`src/rtl/pipe_pkg.sv`:
```
// pipe_pkg -- shared definitions for the pipeline stage register.
//   Control-field bit positions of the EX/MEM control word, and the default
//   widths used by pipe_stage_reg and pipe_skid.
package pipe_pkg;

  // EX/MEM control-field bit indices
  localparam int MEMTOREG = 0;
  localparam int REGWRITE = 1;
  localparam int MEMWRITE = 2;

  // Default widths: 3 control bits, 2x32-bit operands + 5-bit register address
  localparam int CTRL_W_DEF = 3;
  localparam int DATA_W_DEF = 69;
  localparam int CNT_W_DEF  = 16;

endpackage

```
`src/rtl/pipe_skid.sv`:
```
// pipe_skid -- one-entry skid buffer: payload storage plus a valid flag.
//   clk, rst_n  : clock, async active-low reset (clears the valid flag only)
//   load        : capture in_ctrl/in_data and mark the entry valid
//   clr         : empty the entry (wins over load)
//   vld         : entry holds a beat (registered)
//   ctrl, data  : held payload
module pipe_skid
  import pipe_pkg::*;
#(
  parameter int CTRL_W = CTRL_W_DEF,
  parameter int DATA_W = DATA_W_DEF
) (
  input  logic              clk,
  input  logic              rst_n,
  input  logic              load,
  input  logic              clr,
  input  logic [CTRL_W-1:0] in_ctrl,
  input  logic [DATA_W-1:0] in_data,
  output logic              vld,
  output logic [CTRL_W-1:0] ctrl,
  output logic [DATA_W-1:0] data
);

  logic              vld_q, vld_d;
  logic [CTRL_W-1:0] ctrl_q, ctrl_d;
  logic [DATA_W-1:0] data_q, data_d;

  always_comb begin
    vld_d  = vld_q;
    ctrl_d = ctrl_q;
    data_d = data_q;
    if (clr)       vld_d = 1'b0;
    else if (load) vld_d = 1'b1;
    if (load) begin
      ctrl_d = in_ctrl;
      data_d = in_data;
    end
  end

  always_ff @(posedge clk or negedge rst_n) begin
    if (!rst_n) vld_q <= 1'b0;
    else        vld_q <= vld_d;
  end

  // Payload is only meaningful under vld_q, so it carries no reset.
  always_ff @(posedge clk) begin
    ctrl_q <= ctrl_d;
    data_q <= data_d;
  end

  assign vld  = vld_q;
  assign ctrl = ctrl_q;
  assign data = data_q;

endmodule

```
`src/rtl/pipe_stage_reg.sv`:
```
// pipe_stage_reg -- valid/ready pipeline stage register (EX/MEM style).
//   clk, rst_n          : clock, async active-low reset
//   flush               : drop held and incoming beats
//   in_valid/in_ready   : upstream handshake, in_ctrl/in_data payload
//   out_valid/out_ready : downstream handshake, out_ctrl/out_data payload
//   stall_cnt           : saturating count of cycles with out_valid && !out_ready
// Build option PIPE_STAGE_REG_SKID_EN: adds a one-entry skid buffer so in_ready
// comes from a flop; otherwise in_ready = !out_valid || out_ready.
module pipe_stage_reg
  import pipe_pkg::*;
#(
  parameter int CTRL_W = CTRL_W_DEF,
  parameter int DATA_W = DATA_W_DEF,
  parameter int CNT_W  = CNT_W_DEF
) (
  input  logic              clk,
  input  logic              rst_n,
  input  logic              flush,
  input  logic              in_valid,
  output logic              in_ready,
  input  logic [CTRL_W-1:0] in_ctrl,
  input  logic [DATA_W-1:0] in_data,
  output logic              out_valid,
  input  logic              out_ready,
  output logic [CTRL_W-1:0] out_ctrl,
  output logic [DATA_W-1:0] out_data,
  output logic [CNT_W-1:0]  stall_cnt
);

  logic              vld_q, vld_d;
  logic [CTRL_W-1:0] ctrl_q, ctrl_d;
  logic [DATA_W-1:0] data_q, data_d;
  logic [CNT_W-1:0]  cnt_q, cnt_d;
  logic              slot_free;

  // Output register can take a new beat this edge.
  assign slot_free = !vld_q || out_ready;

`ifdef PIPE_STAGE_REG_SKID_EN
  logic              skid_vld, skid_load, skid_clr;
  logic [CTRL_W-1:0] skid_ctrl;
  logic [DATA_W-1:0] skid_data;

  pipe_skid #(.CTRL_W(CTRL_W), .DATA_W(DATA_W)) u_skid (
    .clk     (clk),
    .rst_n   (rst_n),
    .load    (skid_load),
    .clr     (skid_clr),
    .in_ctrl (in_ctrl),
    .in_data (in_data),
    .vld     (skid_vld),
    .ctrl    (skid_ctrl),
    .data    (skid_data)
  );

  assign in_ready = !skid_vld;

  // A parked beat always drains ahead of new input; while it is parked
  // in_ready is low, so no new beat competes for the output slot.
  always_comb begin
    vld_d     = vld_q;
    ctrl_d    = ctrl_q;
    data_d    = data_q;
    skid_load = 1'b0;
    skid_clr  = 1'b0;
    if (flush) begin
      vld_d    = 1'b0;
      ctrl_d   = '0;
      skid_clr = 1'b1;
    end else if (slot_free) begin
      if (skid_vld) begin
        vld_d    = 1'b1;
        ctrl_d   = skid_ctrl;
        data_d   = skid_data;
        skid_clr = 1'b1;
      end else begin
        vld_d  = in_valid;
        ctrl_d = in_valid ? in_ctrl : '0;
        if (in_valid) data_d = in_data;
      end
    end else if (in_valid && in_ready) begin
      skid_load = 1'b1;
    end
  end
`else
  assign in_ready = slot_free;

  always_comb begin
    vld_d  = vld_q;
    ctrl_d = ctrl_q;
    data_d = data_q;
    if (flush) begin
      vld_d  = 1'b0;
      ctrl_d = '0;
    end else if (slot_free) begin
      vld_d  = in_valid;
      ctrl_d = in_valid ? in_ctrl : '0;
      if (in_valid) data_d = in_data;
    end
  end
`endif

  // Stall counter saturates and ignores flush.
  always_comb begin
    cnt_d = cnt_q;
    if (vld_q && !out_ready && !(&cnt_q)) cnt_d = cnt_q + 1'b1;
  end

  always_ff @(posedge clk or negedge rst_n) begin
    if (!rst_n) begin
      vld_q  <= 1'b0;
      ctrl_q <= '0;
      cnt_q  <= '0;
    end else begin
      vld_q  <= vld_d;
      ctrl_q <= ctrl_d;
      cnt_q  <= cnt_d;
    end
  end

  always_ff @(posedge clk) begin
    data_q <= data_d;
  end

  assign out_valid = vld_q;
  // Bubbles present a zero control word so they never write.
  assign out_ctrl  = vld_q ? ctrl_q : '0;
  assign out_data  = data_q;
  assign stall_cnt = cnt_q;

endmodule

```
`config.mk`:
```
export PLATFORM = asap7
export DESIGN_NAME = pipe_stage_reg
export DESIGN_NICKNAME = d
export VERILOG_FILES = /design/src/rtl/pipe_pkg.sv /design/src/rtl/pipe_skid.sv /design/src/rtl/pipe_stage_reg.sv
export SDC_FILE = /design/constraint.sdc
export NUM_CORES = 1
export LEC_CHECK = 0
export BUFFER_PORTS_ARGS = -buffer_cell BUFx2_ASAP7_75t_R
export CORE_MARGIN = 1
export CORE_UTILIZATION = 49
export CORNER = BC
export DETAILED_ROUTE_END_ITERATION = 16
export PLACE_DENSITY = 0.8
export SLEW_MARGIN = 10
export SYNTH_ARGS = -nofsm -noshare
export SYNTH_HDL_FRONTEND = slang
export SYNTH_SLANG_ARGS = --single-unit
```
`constraint.sdc`:
```
# times in ps, capacitances in fF
create_clock -name clk -period 227 [get_ports clk]
set_clock_uncertainty 5 [all_clocks]
set_input_delay 11.35 -clock clk [delete_from_list [all_inputs] [get_ports clk]]
set_output_delay 11.35 -clock clk [all_outputs]
set_load 1 [all_outputs]
```
==> results of run 1 <==
routing by layer:
metal  vias to the layer above  part of all wire, %  GRT usage (%)
M1                        1998                    -              -
M2                        2603                   30           20.1
M3                         347                   53           22.6
M4                         124                   10           5.32
M5                           2                  6.6           5.06
M6                           2                    0              0
M7                           -                 0.19              0
synth_stat cells (2+ instances only):
cell type	n	area, sq um
OR4x1	7	0.714
AND4x1	2	0.204
XNOR2x2	8	1.28
OR3x1	4	0.350
AOI21x1	4	0.467
OR2x2	2	0.175
DFFASRHQNx1	20	7.58
AO21x1	71	6.21
AO32x1	3	0.350
NOR2x1	74	6.47
DFFHQNx1	69	20.1
AND3x1	2	0.175
XNOR2x1	2	0.350
OR5x1	3	0.350
BUFx2	2	0.146
BUFx3	11	0.962
INVx1	92	4.02
BUFx6f	4	0.583
worst reg2reg max path, stage delays in order, from the launching register on:
cell and delay (ps):
DFFASRHQNx1 54, NOR2x2 21, INVx6 10, AND3x4 35, BUFx24 40, NOR2x1 21, AO21x1 15, BUFx2 14
how the worst min path moves through the flow:
stage | start | to | cells after the start
floorplan | rst_n | ctrl_q[0] | 0
global placement | rst_n | ctrl_q[0] | 1
detailed placement | rst_n | out_valid | 1
CTS | in_data[30] | out_data[30] | 2
global route | in_data[1] | out_data[1] | 5
finish | in_data[62] | out_data[62] | 5
cell families after synthesis:
logic type	synth area share (%)
AOI/OAI and AO/OA	14.0
xor gates and xnor gates	3.16
buffers and inverters	11.3
DFF	53.7
other	0.0847
and+or+nand+nor	17.8
flip-flops by register name, indices dropped and copies added (netlist names):
register   count
out_data      69
stall_cnt     16
ctrl_q         3
out_valid      1
metrics by stage:
step | util (%) | instances | total power (W) | setup WS (ps) | area, sq um
after global routing | 83.1 | 885 | 0.00192 | 8.97 | 84.8
after floorplan | - | 409 | 0.00115 | 31.9 | 52.5
after CTS | 76.2 | 788 | 0.00178 | 21.5 | 77.7
after global placement | 65.0 | 639 | 0.00133 | 31.1 | 66.2
final | 83.1 | 885 | 0.00187 | 7.18 | 84.8
after detailed placement | 65.0 | 639 | 0.00134 | 28.6 | 66.2
area by class of cell:
type	instances	share of cell area, %
flip-flops and latches	89	32.7
multi-input cells	190	21.4
tie cells	20	1.03
inverters	93	4.88
clock buffers	14	1.87
repair buffers	403	35.3
clock inverters	2	0.224
well taps	74	2.55
power groups by stage:
| stage | clock network [W] | registers [W] | logic [W] |
|---|---|---|---|
| 2_1_floorplan | 0 | 0.000846 | 0.000305 |
| 3_3_place_gp | 0 | 0.000852 | 0.000481 |
| 3_5_place_dp | 0 | 0.000854 | 0.000487 |
| 4_1_cts | 0.000378 | 0.000835 | 0.000568 |
| 5_1_grt | 0.000398 | 0.000847 | 0.000670 |
| 6_report | 0.000383 | 0.000840 | 0.000643 |
layout by cell type (no fill, tap or decap), types with 7 or more instances in the layout:
master         n
BUFx2        405
INVx1         92
NOR2x1        74
AO21x1        71
DFFHQNx1      69
DFFASRHQNx1   20
TIEHIx1       20
XNOR2x2        8
OR4x1          7
repair_timing:
action                    4_1_cts  5_1_grt
hold buffers                  133       97
setup buffers                   0        0
hold endpoints to repair       95       38
==> reports/results.txt, run 1 <==
Avg Inst Size Synth = 0.132 sq um
Layout cell share with drive strength beyond 1 = 53.9%
Peak supply drop = 0.00909 V
CP Data Arrival Time = 257 ps
Final wirelength = 1590 um
Hold Fails Final Rpt = 0
Fmax = 4550 MHz
RD Place Congestion = 0.557
Floorplan row count = 37
Total global routing overflow = 0
Total GRT Usage = 10.8%
CTS resizes = 0
Power Dens Cells = 22,000 nW/um^2
Worst EP required = 264 ps
CTS tree = built
M3 wire len = 835 um
Min cycle time layout = 220 ps
RSZ-0062 raised after global routing = false
Crit path launch type = flop
Synth unique cells = 28
Outcome = finished, final reports clean
R2R Setup Slk = 7 ps
IO buf count = 166
Clock power share = 20.5%
R2R depth = 7
Switch Pwr = 0.000578 W
Post-route DRC = 0
FF+latch count, synth = 89
Max Cap Viol = 0
H-tree Lvls = 3
Seq. cell area = 27.7 sq um
Vias in the first global route = 4,560
Mapped Cells = 390
CTS Sinks = 89
Final ANT Viol Nets = 0
Total negative slack = 0 ps
Hold Crit Class = input port to flop
Switch share = 31.0%
Area Overhead vs Synth = 64.2%
CP max stage delay = 54 ps
Fill count = 381
Crit-path max FO = 35
Pleak = 46.1 nW
Slew Viols, Final = 0
Seq/Total Area, Yosys = 53.7%
Routed length on M4 = 162 um
Post-synthesis cell area = 51.6 sq um
Slew headroom = 79.0%
First-pass GRT wire length = 2090 um
Delay-heaviest family, CP = simple AND/OR/NAND/NOR gates
Core Footprint = 102 sq um
R2r endpoint = out_data[5]
WL/cell = 1.79 um
Final setup viols = 0
Initial Util = 50.6%
N_diodes = 0
Critical Path, Cell by Cell = NOR2x2 > INVx6 > AND3x4 > BUFx24 > NOR2x1 > AO21x1 > BUFx2
CTS root buf = BUFx2
Largest net degree at the start of global routing = 36
Least-Margin Pin Slew = 67.1 ps
Skew-Pair Late Insertion Delay = 49 ps
Async set-or-reset flop fraction in the synthesized netlist = 22.5%
Ports = 167
Synth warn = 1
HPWL Detailed = 844 um
R2r startpoint = out_valid
CTS clk-pin slew, worst paths = 35 ps
Logic pwr share = 34.4%
CP endpoint = out_data[5]
Die Width = 12.3 um
Max clock buf depth = 2
Worst Path Buf+Inv = 3
DR vias = 5,076
Hold slack final = 2.10 ps
Multi-input gate area = 18.2 sq um
Final worst path period share = 96.8%
Worst Setup SP = out_valid
Max stage delay cell, worst path = DFFASRHQNx1
CTS Buf Count = 9
Main flop type after synthesis = DFFHQNx1
Sequential Power Share = 45.0%
Die height = 12.3 um
Vias/cell = 5.74
Critical Path End Type = flop
DR iter-0 viols = 60
Die area = 150 sq um
Internal power = 0.00129 W
Cell depth of the worst setup path = 7
Nets@finish = 883
M2 wire length = 480 um
CP Class = flop to flop
Initial DRT Pass Iterations = 2
No activity file was read; power rests on OpenSTA's default activity.
==> run 2: changes to the inputs <==
Settings changed: BUFFER_PORTS_ARGS -buffer_cell BUFx2_ASAP7_75t_R to not set, CORE_UTILIZATION 49 to 60, DONT_BUFFER_PORTS set to 1, PLACE_DENSITY 0.8 to 0.77.
==> run 2 against run 1 <==
  * The flow now finishes with violations (negative hold slack)
  * Utilization increased by 1.2 points
  * Register-to-register slack got worse by 3 ps
  * Hold slack got worse by 35 ps
  * Critical endpoint is now out_data[16]
  * Largest cell class is now sequential cells
==> reports/results.txt, run 2 (synthesis gave the netlist of run 1 again) <==
Outcome = complete, but fails checks
Failing checks = negative hold slack
Initial Util = 60.9% (+10 points)
Final ANT Viol Nets = 0 (unchanged)
CP Data Arrival Time = 259 ps (+2 ps)
Max FFs per register = 69 (unchanged)
Max stage delay cell, worst path = DFFASRHQNx1
IO buf count = 0 (-100%)
Non-Filler Instances = 702 (-21%)
CTS clk-pin slew, worst paths = 34 ps (about the same)
Hold slack final = -32.4 ps (-34.5 ps)
CTS hold repair buffers = 101 (-24%)
Fmax = 4490 MHz (-1.2%)
Most common cell on crit path = BUFx2
Crit-path max FO = 27 (-23%)
Total GRT Usage = 9.89% (-0.93 points)
Min cycle time layout = 223 ps (+2.78 ps)
Seq. cell area = 27.7 sq um (unchanged)
Largest net degree at the start of global routing = 30 (-17%)
Die height = 11.3 um (-8.1%)
Worst Path Buf+Inv = 4 (+1)
First-pass GRT wire length = 1590 um (-24%)
Final worst path period share = 98.1% (+1.2 points)
RSZ-0062 raised after global routing = false
CTS tree = built
Final wirelength = 1340 um (-16%)
Post-route DRC = 0 (unchanged)
Power Dens Cells = 23,600 nW/um^2 (+7.1%)
Die area = 127 sq um (-15%)
CTS root buf = BUFx2
Worst EP required = 263 ps (about the same)
RD Place Congestion = 0.557 (about the same)
Layout cell share with drive strength beyond 1 = 41.0% (-13 points)
CP Class = flop to flop
Fill count = 307 (-19%)
DR vias = 4,225 (-17%)
Delay-heaviest family, CP = buffers and inverters
Vias/cell = 6.02 (+4.9%)
Max clock buf depth = 2 (unchanged)
Multi-input gate area = 18.2 sq um (unchanged)
Hold Fails Final Rpt = 36 (+36)
Commonest non-fill, non-tap cell in the layout = BUFx2
Post-placement cell count = 467 (-27%)
HPWL Detailed = 709 um (-16%)
Crit path launch type = flop
Max Cap Viol = 0 (unchanged)
Pleak = 38.1 nW (-17%)
Critical Path, Cell by Cell = NOR2x2 > BUFx2 > INVx6 > AND3x4 > BUFx6f > NOR2x1 > AO21x1 > BUFx2
Total negative slack = 0 ps (unchanged)
Final setup viols = 0 (unchanged)
M3 wire len = 668 um (-20%)
CTS Buf Count = 9 (unchanged)
Area Overhead vs Synth = 38.5%
Vias in the first global route = 3,558 (-22%)
Peak supply drop = 0.00620 V (-32%)
Skew-Pair Late Insertion Delay = 49 ps (about the same)
Core Footprint = 84.8 sq um (-17%)
Slew Viols, Final = 0 (unchanged)
DR iter-0 viols = 68 (+13%)
WL/cell = 1.90 um (+6.1%)
Least-Margin Pin Slew = 70.2 ps (+3.02 ps)
CTS resizes = 0 (unchanged)
Die Width = 11.3 um (-8.1%)
Slew headroom = 78.1% (-0.94 points)
Floorplan row count = 34 (-8.1%)
Ports = 167 (unchanged)
H-tree Lvls = 3 (unchanged)
Nets@finish = 706 (-20%)
CP max stage delay = 54 ps (about the same)
M2 wire length = 388 um (-19%)
Hold Crit Class = input port to flop
Most frequent cells in the layout = BUFx2, INVx1, NOR2x1
Initial DRT Pass Iterations = 3 (+1)
Critical Path End Type = flop
Routed length on M4 = 157 um (-3.1%)
Total global routing overflow = 0 (unchanged)
Post-CTS Setup Bufs = 0 (unchanged)
CTS Sinks = 89 (unchanged)
N_diodes = 0 (unchanged)
-- run 2: power by group --
| part | switching (W) | total, W | internal, W |
|---|---|---|---|
| Combinational | 0.000215 | 0.000468 | 0.000252 |
| Clock | 0.000213 | 0.000379 | 0.000166 |
| Sequential | 0.000102 | 0.000839 | 0.000737 |
-- run 2: final cells by class --
| class | count | area share (%) |
|---|---|---|
| Inverter | 93 | 5.79 |
| Sequential cell | 89 | 38.8 |
| Timing Repair Buffer | 226 | 23.5 |
| Tie cell | 20 | 1.22 |
| Clock inverter | 4 | 0.510 |
| Multi-Input combinational cell | 190 | 25.4 |
| Clock buffer | 12 | 2.02 |
| Tap cell | 68 | 2.77 |
-- run 2: through the flow --
stage	hold WS, ps	total power (W)	util (%)	setup WS, ps	instance area [sq um]
after CTS	-44.4	0.00162	74.2	24.0	62.9
after detailed placement	-10.2	0.00119	63.4	26.2	53.7
after floorplan	-10.6	0.00115	-	31.9	52.5
after global placement	-10.2	0.00118	63.4	31.1	53.7
final	-32.4	0.00169	84.3	4.41	71.5
after global routing	-36.1	0.00173	84.3	3.71	71.5
-- run 2: final timing paths --
path                            slack (ps)  depth (start not counted)          from       endpoint
worst max-delay path                     4                          8     out_valid   out_data[16]
worst min-delay path                   -32                          2   in_data[50]   out_data[50]
worst max register to register           4                          8     out_valid   out_data[16]
worst min register to register          38                          1  stall_cnt[2]   stall_cnt[2]
max in group asynchronous              189                          5         rst_n  stall_cnt[13]
min in group asynchronous                5                          5         rst_n      ctrl_q[2]
-- run 2: metal layers --
metal | global-route usage [%] | part of all wire [%]
M2 | 18.5 | 29
M3 | 19.1 | 50
M6 | 0 | 0
M4 | 6.20 | 12
M7 | 0 | 0
M5 | 5.29 | 9.0
-- run 2: worst register-to-register path, stage by stage (launching register included) --
cell         delay (ps)
DFFASRHQNx1          54
NOR2x2               11
BUFx2                23
INVx6                10
AND3x4               35
BUFx6f               30
NOR2x1               21
AO21x1               13
BUFx2                13
==> run 3: changes to the inputs <==
==> constraint.sdc (replaced) <==
# times in ps, capacitances in fF
create_clock -name clk -period 227 [get_ports clk]
set_clock_uncertainty 5 [all_clocks]
set_input_delay 68.1 -clock clk [delete_from_list [all_inputs] [get_ports clk]]
set_output_delay 68.1 -clock clk [all_outputs]
set_load 1 [all_outputs]
==> run 3 against run 2 <==
  * The flow now finishes without violations
  * Sequential power hardly changed
  * Clock power is 16% lower
  * Count of clock-buffer cells in the layout is 2 lower
  * Setup slack better by 5.7 ps
  * Final cell count is 31% lower
  * Utilization is 19 points lower
  * Global-route usage is 1.5 points lower
  * Design area is 23% lower
  * Non-clock buffer count is 215 lower
  * Sequential cell count stayed put
==> reports/results.txt, run 3 (synthesis gave the netlist of run 1 again) <==
CP Class = flop to primary output
Skew-Pair Late Insertion Delay = 50 ps (about the same)
Floorplan row count = 34 (unchanged)
Pleak = 28.3 nW (-26%)
Max clock buf depth = 2 (unchanged)
Crit path launch type = flop
CTS clk-pin slew, worst paths = 35 ps (about the same)
Area Overhead vs Synth = 7.29%
CP max stage delay = 64 ps (+10 ps)
CTS resizes = 0 (unchanged)
First-pass GRT wire length = 1350 um (-15%)
Initial DRT Pass Iterations = 2 (-1)
Nets@finish = 491 (-30%)
Largest net degree at the start of global routing = 29 (-3.3%)
Worst EP required = 154 ps (-110 ps)
Total global routing overflow = 0 (unchanged)
Slew headroom = 78.7% (+0.58 points)
Final wirelength = 901 um (-33%)
Critical Path End Type = primary output
R2R Setup Slk = 21 ps (+17 ps)
Final worst path period share = 95.6% (-2.5 points)
Final ANT Viol Nets = 0 (unchanged)
DR iter-0 viols = 121 (+78%)
Max stage delay cell, worst path = DFFASRHQNx1
Critical Path, Cell by Cell = BUFx3 > NOR2x1
Initial Util = 60.9% (unchanged)
Vias/cell = 6.29 (+4.4%)
IO buf count = 0 (unchanged)
Post-placement cell count = 467 (unchanged)
Final setup viols = 0 (unchanged)
Non-Filler Instances = 487 (-31%)
Outcome = finished, final reports clean
Post-route DRC = 0 (unchanged)
WL/cell = 1.85 um (-2.7%)
Crit-path max FO = 5 (-81%)
Ports = 167 (unchanged)
Vias in the first global route = 2,938 (-17%)
Busiest grt layer = M2
Pre-CTS setup slack = 24.2 ps (-1.97 ps)
CTS root buf = BUFx2
Fin util = 65.3% (-19 points)
Slew Viols, Final = 0 (unchanged)
M2 layer usage reported by global route = 16.4% (-2.1 points)
Min cycle time layout = 217 ps (-5.65 ps)
H-tree Lvls = 3 (unchanged)
Hold Fails Final Rpt = 0 (-100%)
CTS tree = built
GR Layer Usage M4 = 5.94% (-0.26 points)
Peak supply drop = 0.00649 V (+4.6%)
Die Width = 11.3 um (unchanged)
Power Dens Cells = 26,900 nW/um^2 (+14%)
CTS Sinks = 89 (unchanged)
Commonest non-fill, non-tap cell in the layout = INVx1
Total GRT Usage = 8.43% (-1.5 points)
RSZ-0062 raised after global routing = false
Layout cell share with drive strength beyond 1 = 10.7% (-30 points)
CP Data Arrival Time = 144 ps (-115 ps)
Total negative slack = 0 ps (unchanged)
CTS Buf Count = 9 (unchanged)
Area after DPL = 53.6 sq um (-0.22%)
Setup slack after layout = 10.1 ps (+5.65 ps)
Least-Margin Pin Slew = 68.3 ps (-1.84 ps)
Die height = 11.3 um (unchanged)
HPWL Detailed = 707 um (-0.25%)
Hold Crit Class = input port to flop
N_diodes = 0 (unchanged)
Max FFs per register = 69 (unchanged)
Grt M3 use = 15.0% (-4.1 points)
Die area = 127 sq um (unchanged)
DR vias = 3,061 (-28%)
Most frequent cells in the layout = INVx1, NOR2x1, AO21x1
Fmax = 4610 MHz (+2.6%)
Core Footprint = 84.8 sq um (unchanged)
Finished Cell Area = 55.4 sq um (-23%)
RD Place Congestion = 0.571 (+2.5%)
Max Cap Viol = 0 (unchanged)
[run 3: timing repair]
action | in CTS | in global routing
hold buffers | 1 | 0
hold endpoints to repair | 20 | 0
setup endpoints to repair | 0 | 1
setup buffers | 0 | 3
[run 3: critical path: cells and delay by family, from the launching register on]
kind	cells	cell delay, ps
buffers and inverters	1	21
AND/OR/NAND/NOR	1	9
flip-flops	1	64
[run 3: report_power, final]
group / leakage [nW] / internal (W) / switching, W
registers: 13.1 / 0.000737 / 0.0000984
logic: 14.1 / 0.000162 / 0.000170
clock network: 1.05 / 0.0000981 / 0.000222
[run 3: path summary, 6_finish.rpt]
path	startpoint	cells after the start	to
max in group asynchronous	rst_n	1	stall_cnt[6]
min	in_ctrl[1]	1	ctrl_q[1]
min reg2reg	stall_cnt[2]	1	stall_cnt[2]
max	out_valid	2	out_ctrl[0]
min in group asynchronous	rst_n	1	stall_cnt[9]
max reg2reg	stall_cnt[11]	4	stall_cnt[14]
[run 3: area by class of cell]
cell class | instances | area [sq um]
multi-input combinational | 190 | 18.2
sequential | 89 | 27.7
timing repair buffer | 11 | 1.06
clock inverter | 6 | 0.627
clock buffer | 10 | 0.831
fill | 430 | 29.4
tap | 68 | 1.98
tie | 20 | 0.875
inverter | 93 | 4.14
[run 3: routing by layer]
| layer | vias to the layer above | wire length [um] |
|---|---|---|
| M2 | 1507 | 290 |
| M3 | 234 | 380 |
| M7 | - | 0 |
| M4 | 106 | 140 |
| M5 | 0 | 89 |
| M1 | 1214 | - |
| M6 | 0 | 0 |
[run 3: through the flow]
stage	hold slack [ps]	power [W]
floorplan	35.5	0.00115
finish	10.2	0.00149
CTS	8.24	0.00150
detailed placement	37.3	0.00119
global route	3.52	0.00154
global placement	37.1	0.00118
